### config.mk
export PLATFORM = asap7
export DESIGN_NAME = axis_rr_packet_arbiter
export DESIGN_NICKNAME = d
export VERILOG_FILES = /design/src/rtl/axis_arb_pkg.sv /design/src/rtl/rr_priority_pick.sv /design/src/rtl/axis_rr_packet_arbiter.sv
export SDC_FILE = /design/constraint.sdc
export NUM_CORES = 1
export LEC_CHECK = 0
export BUFFER_PORTS_ARGS = -buffer_cell BUFx4_ASAP7_75t_R
export CELL_PAD_IN_SITES_DETAIL_PLACEMENT = 1
export CELL_PAD_IN_SITES_GLOBAL_PLACEMENT = 2
export CORE_MARGIN = 0.75
export CORE_UTILIZATION = 27
export CORNER = WC
export CTS_BUF_LIST = BUFx4_ASAP7_75t_R BUFx8_ASAP7_75t_R
export CTS_CLUSTER_DIAMETER = 15
export DETAILED_ROUTE_END_ITERATION = 16
export PLACE_DENSITY = 0.75
export SLEW_MARGIN = 0
export SYNTH_ARGS = -nofsm -noshare
export SYNTH_HDL_FRONTEND = slang
export SYNTH_SLANG_ARGS = --single-unit
export TNS_END_PERCENT = 100
### constraint.sdc
# times in ps, capacitances in fF
create_clock -name clk -period 830 [get_ports clk]
set_input_delay 166 -clock clk [delete_from_list [all_inputs] [get_ports clk]]
set_output_delay 166 -clock clk [all_outputs]
set_load 1 [all_outputs]
### src/rtl/axis_arb_pkg.sv
// Shared definitions for the packet-granular AXI-Stream round-robin arbiter.
// Holds the FSM state encoding, the default beat width and an index-width helper.
package axis_arb_pkg;

  localparam logic ST_IDLE = 1'b0;
  localparam logic ST_LOCK = 1'b1;

  localparam int DEF_DATA_W = 8;

  // Bits needed to index n items, never less than one so 1-entry ranges stay legal.
  function automatic int idx_w(input int n);
    return (n <= 2) ? 1 : $clog2(n);
  endfunction

endpackage

### src/rtl/rr_priority_pick.sv
// Rotating-priority encoder: first asserted request at or after ptr, wrapping at N.
// Purely combinational; found=0 leaves idx at 0.
module rr_priority_pick
  import axis_arb_pkg::*;
#(
  parameter int N  = 4,
  parameter int IW = idx_w(N)
) (
  input  logic [N-1:0]  req,
  input  logic [IW-1:0] ptr,
  output logic          found,
  output logic [IW-1:0] idx
);

  // Walk from the farthest offset down so the nearest requester to ptr wins last.
  always_comb begin
    found = 1'b0;
    idx   = '0;
    for (int k = N - 1; k >= 0; k--) begin
      int j;
      j = int'(ptr) + k;
      if (j >= N) j = j - N;
      if (req[j]) begin
        found = 1'b1;
        idx   = IW'(j);
      end
    end
  end

endmodule

### src/rtl/axis_rr_packet_arbiter.sv
// Merges NUM_SRC AXI-Stream sources onto one registered output, round-robin per packet.
// A grant is held until the (possibly length-forced) last beat is accepted.
module axis_rr_packet_arbiter
  import axis_arb_pkg::*;
#(
  parameter int NUM_SRC   = 4,
  parameter int DATA_W    = DEF_DATA_W,
  parameter int MAX_BEATS = 16
) (
  input  logic                        clk,
  input  logic                        rst,
  input  logic [NUM_SRC*DATA_W-1:0]   s_data,
  input  logic [NUM_SRC-1:0]          s_valid,
  input  logic [NUM_SRC-1:0]          s_last,
  output logic [NUM_SRC-1:0]          s_ready,
  output logic [DATA_W-1:0]           m_data,
  output logic                        m_valid,
  output logic                        m_last,
  input  logic                        m_ready,
  output logic [idx_w(NUM_SRC)-1:0]   grant_id,
  output logic                        busy
);

  localparam int   IW     = idx_w(NUM_SRC);
  localparam int   CW     = idx_w(MAX_BEATS + 1);
  localparam int   LIM    = (MAX_BEATS == 0) ? 0 : MAX_BEATS - 1;
  localparam logic LIM_EN = (MAX_BEATS != 0);

  logic              state_q, state_d;
  logic [IW-1:0]     rr_ptr;
  logic [CW-1:0]     beat_cnt;
  logic              pick_found;
  logic [IW-1:0]     pick_idx;
  logic              out_free;
  logic              sel_valid, sel_last;
  logic [DATA_W-1:0] sel_data;
  logic              accept, eff_last;
  logic [IW-1:0]     next_ptr;

  rr_priority_pick #(
    .N  (NUM_SRC),
    .IW (IW)
  ) u_pick (
    .req   (s_valid),
    .ptr   (rr_ptr),
    .found (pick_found),
    .idx   (pick_idx)
  );

  assign out_free  = !m_valid || m_ready;
  assign sel_valid = s_valid[grant_id];
  assign sel_last  = s_last[grant_id];
  assign sel_data  = s_data[int'(grant_id)*DATA_W +: DATA_W];
  // The length limit closes the packet on its own; leftover beats re-arbitrate later.
  assign eff_last  = sel_last || (LIM_EN && (beat_cnt == CW'(LIM)));
  assign next_ptr  = (grant_id == IW'(NUM_SRC - 1)) ? '0 : grant_id + IW'(1);
  assign busy      = (state_q == ST_LOCK);

  always_comb begin
    state_d = state_q;
    s_ready = '0;
    accept  = 1'b0;
    case (state_q)
      ST_IDLE: begin
        if (pick_found) state_d = ST_LOCK;
      end
      default: begin
        s_ready[grant_id] = out_free;
        accept            = sel_valid && out_free;
        if (accept && eff_last) state_d = ST_IDLE;
      end
    endcase
  end

  always_ff @(posedge clk or posedge rst) begin
    if (rst) begin
      state_q  <= ST_IDLE;
      rr_ptr   <= '0;
      grant_id <= '0;
      beat_cnt <= '0;
      m_valid  <= 1'b0;
      m_last   <= 1'b0;
      m_data   <= '0;
    end else begin
      state_q <= state_d;
      if (state_q == ST_IDLE && pick_found) grant_id <= pick_idx;
      if (accept) begin
        m_valid <= 1'b1;
        m_data  <= sel_data;
        m_last  <= eff_last;
        if (eff_last) begin
          beat_cnt <= '0;
          rr_ptr   <= next_ptr;
        end else if (beat_cnt != '1) begin
          beat_cnt <= beat_cnt + CW'(1);
        end
      end else if (m_ready) begin
        m_valid <= 1'b0;
      end
    end
  end

endmodule

==> flow_summary_export.csv, run 1 <==
group,metric,value,unit
outcome,outcome,"finished clean",
floorplanning,coreArea,80.35,um^2
synthesis,synth-main-ff-cell,"DFFASRHQNx1",
global_route,globalRoutem3Util,11.23,%
timing,hold_viol,0,
critical_path,critPathRequiredTime,664,ps
clocking,cts.path.max_buffers,2,
cells_and_area,final_cells,315,
power_and_ir_drop,powerDensity,5686,nW/um^2
route,wl_m4,45,um
critical_path,crit_path_end_kind,"primary output",
clocking,htreeDepth,1,
global_route,busiest_layer,"M2",
critical_path,crit_fanout,12,
global_route,grt_pass1_vias,1788,
timing,slew_headroom,42.07,%
cells_and_area,antenna_cells,0,
timing,fmax,1750,MHz
timing,whs,93.93,ps
floorplanning,num_io_pins,60,
cells_and_area,finalNetCount,293,
timing,final.period_utilization,68.83,%
floorplanning,die_h,10.57,um
route,drcViolationCount,0,
synthesis,async_reset_ff_share,100.0,%
global_route,grtUsageTotal,6.125,%
critical_path,arrival,405,ps
critical_path,start_kind,"flop",
clocking,tritoncts,"built",
min_path,min_path_type,"flop to flop",
route,wl_m2,233,um
route,drt_pre_antenna_iters,2,
floorplanning,start_util,27.62,%
synthesis,syn-mean-instance-area,0.1275,um^2
route,finalWirelength,535,um
clocking,post_cts_resized,0,
timing,rsz0062_at_grt,"false",
synthesis,yosys_warnings,1,
timing,tightestPinTransition,185.4,ps
flow_run,drv_cap,0,
route,wl_m3,230,um
floorplanning,die_x,10.57,um
timing,post-route-min-period,571.3,ps
clocking,cts_sinks,20,
power_and_ir_drop,vdd_drop_max,1.033,mV
global_route,grt_pass1_wl,857,um
route,route.antenna.remaining_nets,0,
placed_design,dp_cells,311,
route,wl_per_cell,1.698,um
timing,setup_tns,0,ps
power_and_ir_drop,leakage,307.4,nW
timing,setup_viol,0,
global_route,grtUsagem2,14.48,%
clocking,post-cts-setup-buffers,0,
cells_and_area,post_route_cells_drive_above_1_share,44.58,%
clocking,clockRootBuffer,"BUFx4",
timing,clock-skew-final,3.498,ps
global_route,grt.overflow.total,0,
clocking,clk_pin_slew,36,ps
synthesis,ys_seq_elements,20,
synthesis,synth_top_cells_by_area,"DFFASRHQNx1, AOI211x1, OAI21x1",
synthesis,synth.largest_area_cell,"DFFASRHQNx1",
placed_design,io_buffers,59,
route,viasPerCell,5.683,
cells_and_area,layout-area-overhead-vs-synth,37.38,%
timing,drv_slew,0,
synthesis,netlist_instances,174,
clocking,clk_latency,75,ps
global_route,grt_max_degree,34,
power_and_ir_drop,power,0.0001733,W
route,first_iter_violations,36,
clocking,cts_hold_buf,0,
floorplanning,die_area,111.6,um^2
synthesis,synth_cell_types,28,
synthesis,syn_area,22.19,um^2
synthesis,yosysSeqAreaShare,34.17,%
global_route,m4_usage,1.645,%
clocking,cts_buffers,3,
placed_design,routabilityCongestion,0.5037,
floorplanning,rows,33,
placed_design,dp_hpwl,414.3,um
synthesis,yosysTopAreaCellShare,34.17,%
route,vias,1790,
critical_path,crit_type,"flop to primary output",
==> cell usage in the layout, fill, tap and decap left out, types with 2 or more instances in the layout <==
master        n
INVx1        29
DFFASRHQNx1  20
AND4x1        2
OA21x2       11
AND2x2        6
INVx2         3
AND3x1        3
AOI21x1       3
OR2x2        10
OA211x2      11
BUFx2         4
OAI21x1      14
NAND2x1      12
TIEHIx1      20
AO21x1       15
OR4x1         2
NOR2x1        2
BUFx4        62
AOI211x1     10
OR3x1         3
==> Yosys cell counts, drive strengths merged (3+ instances only) <==
master / n
INV: 32
DFFASRHQN: 20
AO21: 16
OAI21: 14
NAND2: 12
BUF: 11
OA211: 11
OA21: 11
AOI211: 10
OR2: 10
AND2: 6
AND3: 3
AOI21: 3
OR3: 3
==> kinds of logic after synthesis <==
kind of cell	synth area share, %
AO/OA/AOI/OAI	36.01
buffers and inverters	12.16
AND/OR/NAND/NOR	16.75
flip-flops	34.17
XOR/XNOR	0.7227
other	0.1971
==> critical path, stage by stage (launching register included) <==
cell,delay (ps)
DFFASRHQNx1,104
BUFx2,68
OA211x2,82
AND2x2,35
BUFx4,41
==> registers in the layout (all words and copies together), names as in the netlist <==
signal	cells
m_data	8
beat_cnt	5
grant_id	2
rr_ptr	2
busy	1
m_last	1
m_valid	1
==> power breakdown <==
part / switching, W / internal, W / total (W)
clock network: 0.00000731 / 0.00000828 / 0.0000156
logic: 0.0000547 / 0.0000574 / 0.000112
registers: 0.00000746 / 0.0000379 / 0.0000454
total: 0.0000695 / 0.000104 / 0.000173
==> path summary, 6_finish.rpt <==
check	from	to	slack [ps]	depth (start not counted)
hold / removal	m_valid$_DFFE_PP0P_	m_valid$_DFFE_PP0P_	94	1
setup reg to reg	grant_id[0]$_DFFE_PP0P_	beat_cnt[2]$_DFFE_PP0P_	271	6
setup / recovery	grant_id[1]$_DFFE_PP0P_	s_ready[0]	259	4
max in group asynchronous	rst	m_last$_DFFE_PP0P_	636	3
hold reg to reg	m_valid$_DFFE_PP0P_	m_valid$_DFFE_PP0P_	94	1
min in group asynchronous	rst	m_data[7]$_DFFE_PP0P_	155	3
==> area by class of cell <==
cell class              count  area, um^2
multi-input cells         110       11.87
repair buffers             63       6.313
well taps                  66       1.925
clock buffers               4      0.4811
inverters                  32       1.443
fillers                   527       49.86
tie cells                  20      0.8748
flip-flops and latches     20       7.582
==> stage by stage <==
| stage | util, % | setup WS (ps) | instance area (um^2) |
|---|---|---|---|
| 2_1_floorplan | - | 409.6 | 23.02 |
| 3_3_place_gp | 37.34 | 272.8 | 30.01 |
| 3_5_place_dp | 37.34 | 266.7 | 30.01 |
| 4_1_cts | 37.94 | 254.9 | 30.49 |
| 5_1_grt | 37.94 | 243.6 | 30.49 |
| 6_report | 37.94 | 258.7 | 30.49 |
==> per-layer routing <==
layer  share of wire, %  up-vias
M4                  8.4       26
M7                    0        -
M5                  4.7        0
M2                   44      952
M6                    0        0
M1                    -      715
M3                   43       97
Note: power is estimated with default switching activity, not from simulation.
==> run 2: changes to the inputs <==
- ABC_AREA: not set -> 1
- clock period: 830 -> 480 ps (I/O delays scaled with it)
==> flow_summary_export.csv, run 2 <==
group,metric,value,unit
outcome,outcome,"finished clean",
cells_and_area,antenna_cells,0,
route,wl_m2,221,um
clocking,clk_pin_slew,39,ps
cells_and_area,post_route_cells_drive_above_1_share,35.74,%
floorplanning,die_area,120.1,um^2
placed_design,dp_cells,325,
timing,post-route-min-period,452.6,ps
cells_and_area,final_common_cell,"BUFx4",
clocking,cts_buffers,3,
synthesis,ys_seq_elements,20,
cells_and_area,layout_common_cells,"BUFx4, NOR2x1, INVx1",
clocking,cts_hold_buf,0,
clocking,clk_latency,76,ps
synthesis,yosysTopAreaCellShare,31.38,%
clocking,htreeDepth,1,
clocking,clockRootBuffer,"BUFx4",
critical_path,reg2regPathDepth,8,
power_and_ir_drop,leakage,309.9,nW
placed_design,dp_hpwl,469,um
flow_run,drv_cap,0,
clocking,cts_sinks,20,
synthesis,syn_area,24.16,um^2
route,first_iter_violations,18,
cells_and_area,final_cells,331,
critical_path,start_kind,"flop",
timing,fmax,2209,MHz
timing,clock-skew-final,5.669,ps
synthesis,yosysSeqAreaShare,31.38,%
power_and_ir_drop,powerDensity,10460,nW/um^2
cells_and_area,finalNetCount,307,
synthesis,synth.largest_area_cell,"DFFASRHQNx1",
critical_path,crit_path_end_kind,"primary output",
timing,rsz0062_at_grt,"false",
critical_path,rrSetupSlack,36,ps
synthesis,async_reset_ff_share,100.0,%
global_route,grt_pass1_wl,944,um
synthesis,yosysMostFrequentCell,"NOR2x1",
cells_and_area,layout-area-overhead-vs-synth,36.15,%
timing,drv_slew,0,
route,viasPerCell,5.610,
route,vias,1857,
floorplanning,num_io_pins,60,
synthesis,synth_cell_types,27,
timing,setup_viol,0,
synthesis,synth_top_cells_by_area,"DFFASRHQNx1, NOR2x1, AOI21x1",
min_path,min_path_type,"input pin to flop",
synthesis,netlist_instances,180,
floorplanning,start_util,27.85,%
cells_and_area,largestRegisters,"m_data: 8 flops, beat_cnt: 5 flops",
global_route,grt_max_degree,21,
clocking,tritoncts,"built",
route,wl_m3,271,um
timing,setup_ws,27.40,ps
timing,slew_headroom,54.54,%
global_route,grtUsageTotal,6.152,%
floorplanning,coreArea,86.75,um^2
floorplanning,rows,34,
route,wl_m4,40,um
critical_path,arrival,357,ps
critical_path,crit_type,"flop to primary output",
timing,tightestPinTransition,145.5,ps
placed_design,io_buffers,59,
route,route.antenna.remaining_nets,0,
power_and_ir_drop,vdd_drop_max,1.992,mV
global_route,grt.overflow.total,0,
critical_path,crit_fanout,6,
cells_and_area,fill_cells,554,
synthesis,synthTopCellsByCount,"NOR2x1, INVx1, AOI21x1, DFFASRHQNx1, NAND2x1",
floorplanning,die_h,10.96,um
clocking,cts.path.max_buffers,2,
clocking,post-cts-setup-buffers,2,
timing,hold_viol,0,
timing,setup_tns,0,ps
cells_and_area,largest_reg_flops,8,
route,wl_per_cell,1.692,um
synthesis,yosys_warnings,1,
min_path,worstHoldPathCells,3,
synthesis,synth-main-ff-cell,"DFFASRHQNx1",
route,drt_pre_antenna_iters,2,
placed_design,routabilityCongestion,0.5329,
critical_path,critPathRequiredTime,384,ps
route,drcViolationCount,0,
clocking,post_cts_resized,0,
placed_design,place_ws,17.41,ps
floorplanning,die_x,10.96,um
cells_and_area,largest-register,"m_data",
global_route,grt_pass1_vias,1964,
synthesis,syn-mean-instance-area,0.1342,um^2
timing,final.period_utilization,94.29,%
route,finalWirelength,560,um
==> run 2: kinds of logic (layout without fill, tap and decap cells) <==
kind of cell	Yosys count	after routing	share of synthesized area, %
and+or+nand+nor	60	60	23.48
buffers and inverters	36	100	10.38
DFF	20	20	31.38
other	1	20	0.1811
AOI/OAI and AO/OA	60	60	32.59
xor gates and xnor gates	3	3	1.992
==> run 2: worst max-delay path: stages, from the launching register on <==
cell and delay, ps:
DFFASRHQNx1 85, BUFx2 58, NOR2x2 31, INVx1 33, NOR2x1 27, BUFx4 46
==> run 2: worst paths after layout <==
path,start,to
hold / removal,m_ready,m_valid$_DFFE_PP0P_
setup / recovery,grant_id[1]$_DFFE_PP0P_,s_ready[3]
hold reg to reg,busy$_DFF_PP0_,busy$_DFF_PP0_
setup reg to reg,grant_id[1]$_DFFE_PP0P_,m_data[0]$_DFFE_PP0P_
min in group asynchronous,rst,m_data[2]$_DFFE_PP0P_
max in group asynchronous,rst,m_data[7]$_DFFE_PP0P_
==> run 2: power by group <==
part	switching [W]	internal [W]	total, W	leakage, nW
Combinational	0.000141	0.000106	0.000247	255
Sequential	0.00000932	0.0000649	0.0000742	48.8
Clock	0.0000130	0.00000955	0.0000226	6.01
==> run 2: per-stage QoR <==
stage                     hold slack [ps]  utilization (%)  area, um^2  total power, W
after global routing                58.09            37.92       32.89       0.0003642
after floorplan                     86.86                -       24.99       0.0002802
after CTS                           58.87            37.92       32.89       0.0003484
final                               59.12            37.92       32.89       0.0003442
after detailed placement            94.14            37.31       32.37       0.0003240
after global placement              94.60            37.31       32.37       0.0003231
==> run 2: layout make-up <==
class                   count  area (um^2)  area share [%]
flip-flops and latches     20        7.582           23.05
tie cells                  20       0.8748           2.660
inverters                  29        1.429           4.344
clock inverters             1      0.07290          0.2216
clock buffers               3       0.3062          0.9309
repair buffers             67        6.619           20.12
well taps                  68        1.983           6.028
multi-input cells         123        14.03           42.64
==> run 2: metal layers <==
metal / global-route usage (%) / vias up / share of wire [%]
M7: 0 / - / 0
M6: 0 / 0 / 0
M5: 2.284 / 0 / 4.8
M4: 1.497 / 32 / 7.1
M3: 12.08 / 87 / 48
M2: 14.06 / 996 / 39
M1: - / 742 / -
==> run 3: changes to the inputs <==
--- a/config.mk
+++ b/config.mk
@@ -7,4 +7,5 @@
 export LEC_CHECK = 0
 export ABC_AREA = 1
+export ABC_CLOCK_PERIOD_IN_PS = 480
 export BUFFER_PORTS_ARGS = -buffer_cell BUFx4_ASAP7_75t_R
 export CELL_PAD_IN_SITES_DETAIL_PLACEMENT = 1
@@ -17,5 +18,5 @@
 export DETAILED_ROUTE_END_ITERATION = 16
 export PLACE_DENSITY = 0.75
-export SLEW_MARGIN = 0
+export SLEW_MARGIN = 20
 export SYNTH_ARGS = -nofsm -noshare
 export SYNTH_HDL_FRONTEND = slang
==> constraint.sdc (replaced) <==
# times in ps, capacitances in fF
create_clock -name clk -period 480 [get_ports clk]
set_input_delay 96 -clock clk [delete_from_list [all_inputs] [get_ports clk]]
set_output_delay 96 -clock clk [all_outputs]
set_load 10 [all_outputs]
==> flow_summary_export.csv, run 3 (synthesis results as in run 2) <==
group,metric,value,unit
outcome,outcome,"finished clean",
power_and_ir_drop,leakage,308.8,nW
timing,rsz0062_at_grt,"false",
global_route,grt_max_degree,21,
power_and_ir_drop,powerDensity,12240,nW/um^2
route,first_iter_violations,9,
critical_path,crit_type,"flop to primary output",
clocking,cts_hold_buf,0,
power_and_ir_drop,p_seq_share,18.5,%
power_and_ir_drop,switching_power,0.0002207,W
clocking,tritoncts,"built",
cells_and_area,fill_cells,565,
route,drt_pre_antenna_iters,2,
timing,drv_slew,0,
clocking,clk_pin_slew,37,ps
power_and_ir_drop,combPwrFrac,75.9,%
cells_and_area,fin_util,37.82,%
cells_and_area,final_cells,329,
clocking,cts_buffers,3,
timing,fmax,2141,MHz
critical_path,critPathRequiredTime,384,ps
global_route,grt_pass1_vias,1852,
floorplanning,die_x,10.96,um
route,wl_m2,235,um
cells_and_area,largest-register,"m_data",
route,route.antenna.remaining_nets,0,
timing,hold_viol,0,
critical_path,start_kind,"flop",
timing,post-route-min-period,467.0,ps
clocking,cts_sinks,20,
clocking,cts.path.max_buffers,2,
cells_and_area,finalNetCount,305,
floorplanning,coreArea,86.75,um^2
min_path,min_path_type,"input pin to flop",
timing,setup_viol,0,
cells_and_area,largestRegisters,"m_data: 8 flops, beat_cnt: 5 flops",
placed_design,routabilityCongestion,0.5299,
timing,final.period_utilization,97.29,%
timing,clock-skew-final,3.755,ps
critical_path,crit_fanout,6,
critical_path,arrival,371,ps
cells_and_area,antenna_cells,0,
critical_path,cp.buffers_inverters,3,
critical_path,path_cells,"BUFx2 > NOR2x2 > INVx1 > NOR2x1 > BUFx4",
clocking,clockRootBuffer,"BUFx4",
power_and_ir_drop,vdd_drop_max,2.463,mV
route,wl_m4,30,um
route,wl_m3,260,um
power_and_ir_drop,switching_share,54.96,%
flow_run,drv_cap,0,
timing,tightestPinTransition,148.3,ps
power_and_ir_drop,power.share.clock,5.7,%
timing,slew_headroom,53.65,%
floorplanning,num_io_pins,60,
route,wl_per_cell,1.699,um
placed_design,io_buffers,59,
critical_path,cp_top_family,"buffers and inverters",
cells_and_area,layout-area-overhead-vs-synth,35.79,%
clocking,clk_latency,76,ps
global_route,grt_pass1_wl,920,um
cells_and_area,largest_reg_flops,8,
timing,whs,59.15,ps
power_and_ir_drop,power,0.0004016,W
global_route,grtUsageTotal,6.029,%
floorplanning,rows,34,
route,vias,1860,
cells_and_area,final_common_cell,"BUFx4",
placed_design,dp_hpwl,468.5,um
cells_and_area,post_route_cells_drive_above_1_share,35.63,%
global_route,grt.overflow.total,0,
floorplanning,start_util,27.85,%
cells_and_area,layout_common_cells,"BUFx4, NOR2x1, INVx1",
floorplanning,die_area,120.1,um^2
critical_path,crit_path_end_kind,"primary output",
critical_path,slowest_stage,"DFFASRHQNx1",
floorplanning,die_h,10.96,um
clocking,htreeDepth,1,
critical_path,max_stage_delay,85,ps
route,drcViolationCount,0,
power_and_ir_drop,power.internal,0.0001806,W
placed_design,dp_cells,324,
route,finalWirelength,559,um
route,viasPerCell,5.653,
timing,setup_tns,0,ps
run 3: cell types whose count changed in the layout (fill, tap and decap cells not counted), sizes merged:
| cell | delta |
|---|---|
| BUF | -2 |
run 3: what timing repair did:
action,in CTS,in global routing
cloned,0,0
setup endpoints to repair,1,10
gates resized for setup,0,3
setup buffers,1,0
run 3: stage by stage:
step           worst slack (ps)  cell area (um^2)
2_1_floorplan             85.43             24.99
3_3_place_gp              23.20             32.29
3_5_place_dp              12.78             32.29
4_1_cts                   4.975             32.75
5_1_grt                   1.673             32.81
6_report                  13.02             32.81
run 3: worst min-delay path, cell delays in order:
cell	delay, ps
BUFx4	34
AOI221x1	19
AOI21x1	14
run 3: cell type report:
type,count,area (um^2),area share (%)
clock buffer,3,0.3062,0.9333
clock inverter,1,0.07290,0.2222
inverter,29,1.429,4.356
multi-input combinational,123,14.04,42.80
sequential,20,7.582,23.11
tap,68,1.983,6.044
tie,20,0.8748,2.667
timing repair buffer,65,6.517,19.87
run 3: power groups by stage:
stage | clock (W) | sequential (W) | combinational (W)
5_1_grt | 0.0000242 | 0.0000754 | 0.000321
2_1_floorplan | 0 | 0.0000751 | 0.000263
6_report | 0.0000227 | 0.0000742 | 0.000305
4_1_cts | 0.0000230 | 0.0000744 | 0.000308
3_5_place_dp | 0 | 0.0000753 | 0.000306
3_3_place_gp | 0 | 0.0000755 | 0.000305
run 3: path summary, 6_finish.rpt:
check	start	endpoint	slack, ps	cells after the start
hold reg to reg	busy$_DFF_PP0_	busy$_DFF_PP0_	94	1
setup / recovery	grant_id[1]$_DFFE_PP0P_	s_ready[3]	13	5
setup reg to reg	grant_id[1]$_DFFE_PP0P_	m_data[3]$_DFFE_PP0P_	35	8
max in group asynchronous	rst	m_data[0]$_DFFE_PP0P_	360	3
min in group asynchronous	rst	m_data[2]$_DFFE_PP0P_	83	3
hold / removal	s_data[17]	m_data[1]$_DFFE_PP0P_	59	3
run 3: routing by layer:
| layer | vias up | GRT usage (%) | part of all wire [%] |
|---|---|---|---|
| M7 | - | 0 | 0 |
| M6 | 0 | 0 | 0 |
| M5 | 0 | 2.526 | 5.9 |
| M4 | 36 | 1.763 | 5.4 |
| M3 | 79 | 11.41 | 47 |
| M2 | 1007 | 13.77 | 42 |
| M1 | 738 | - | - |
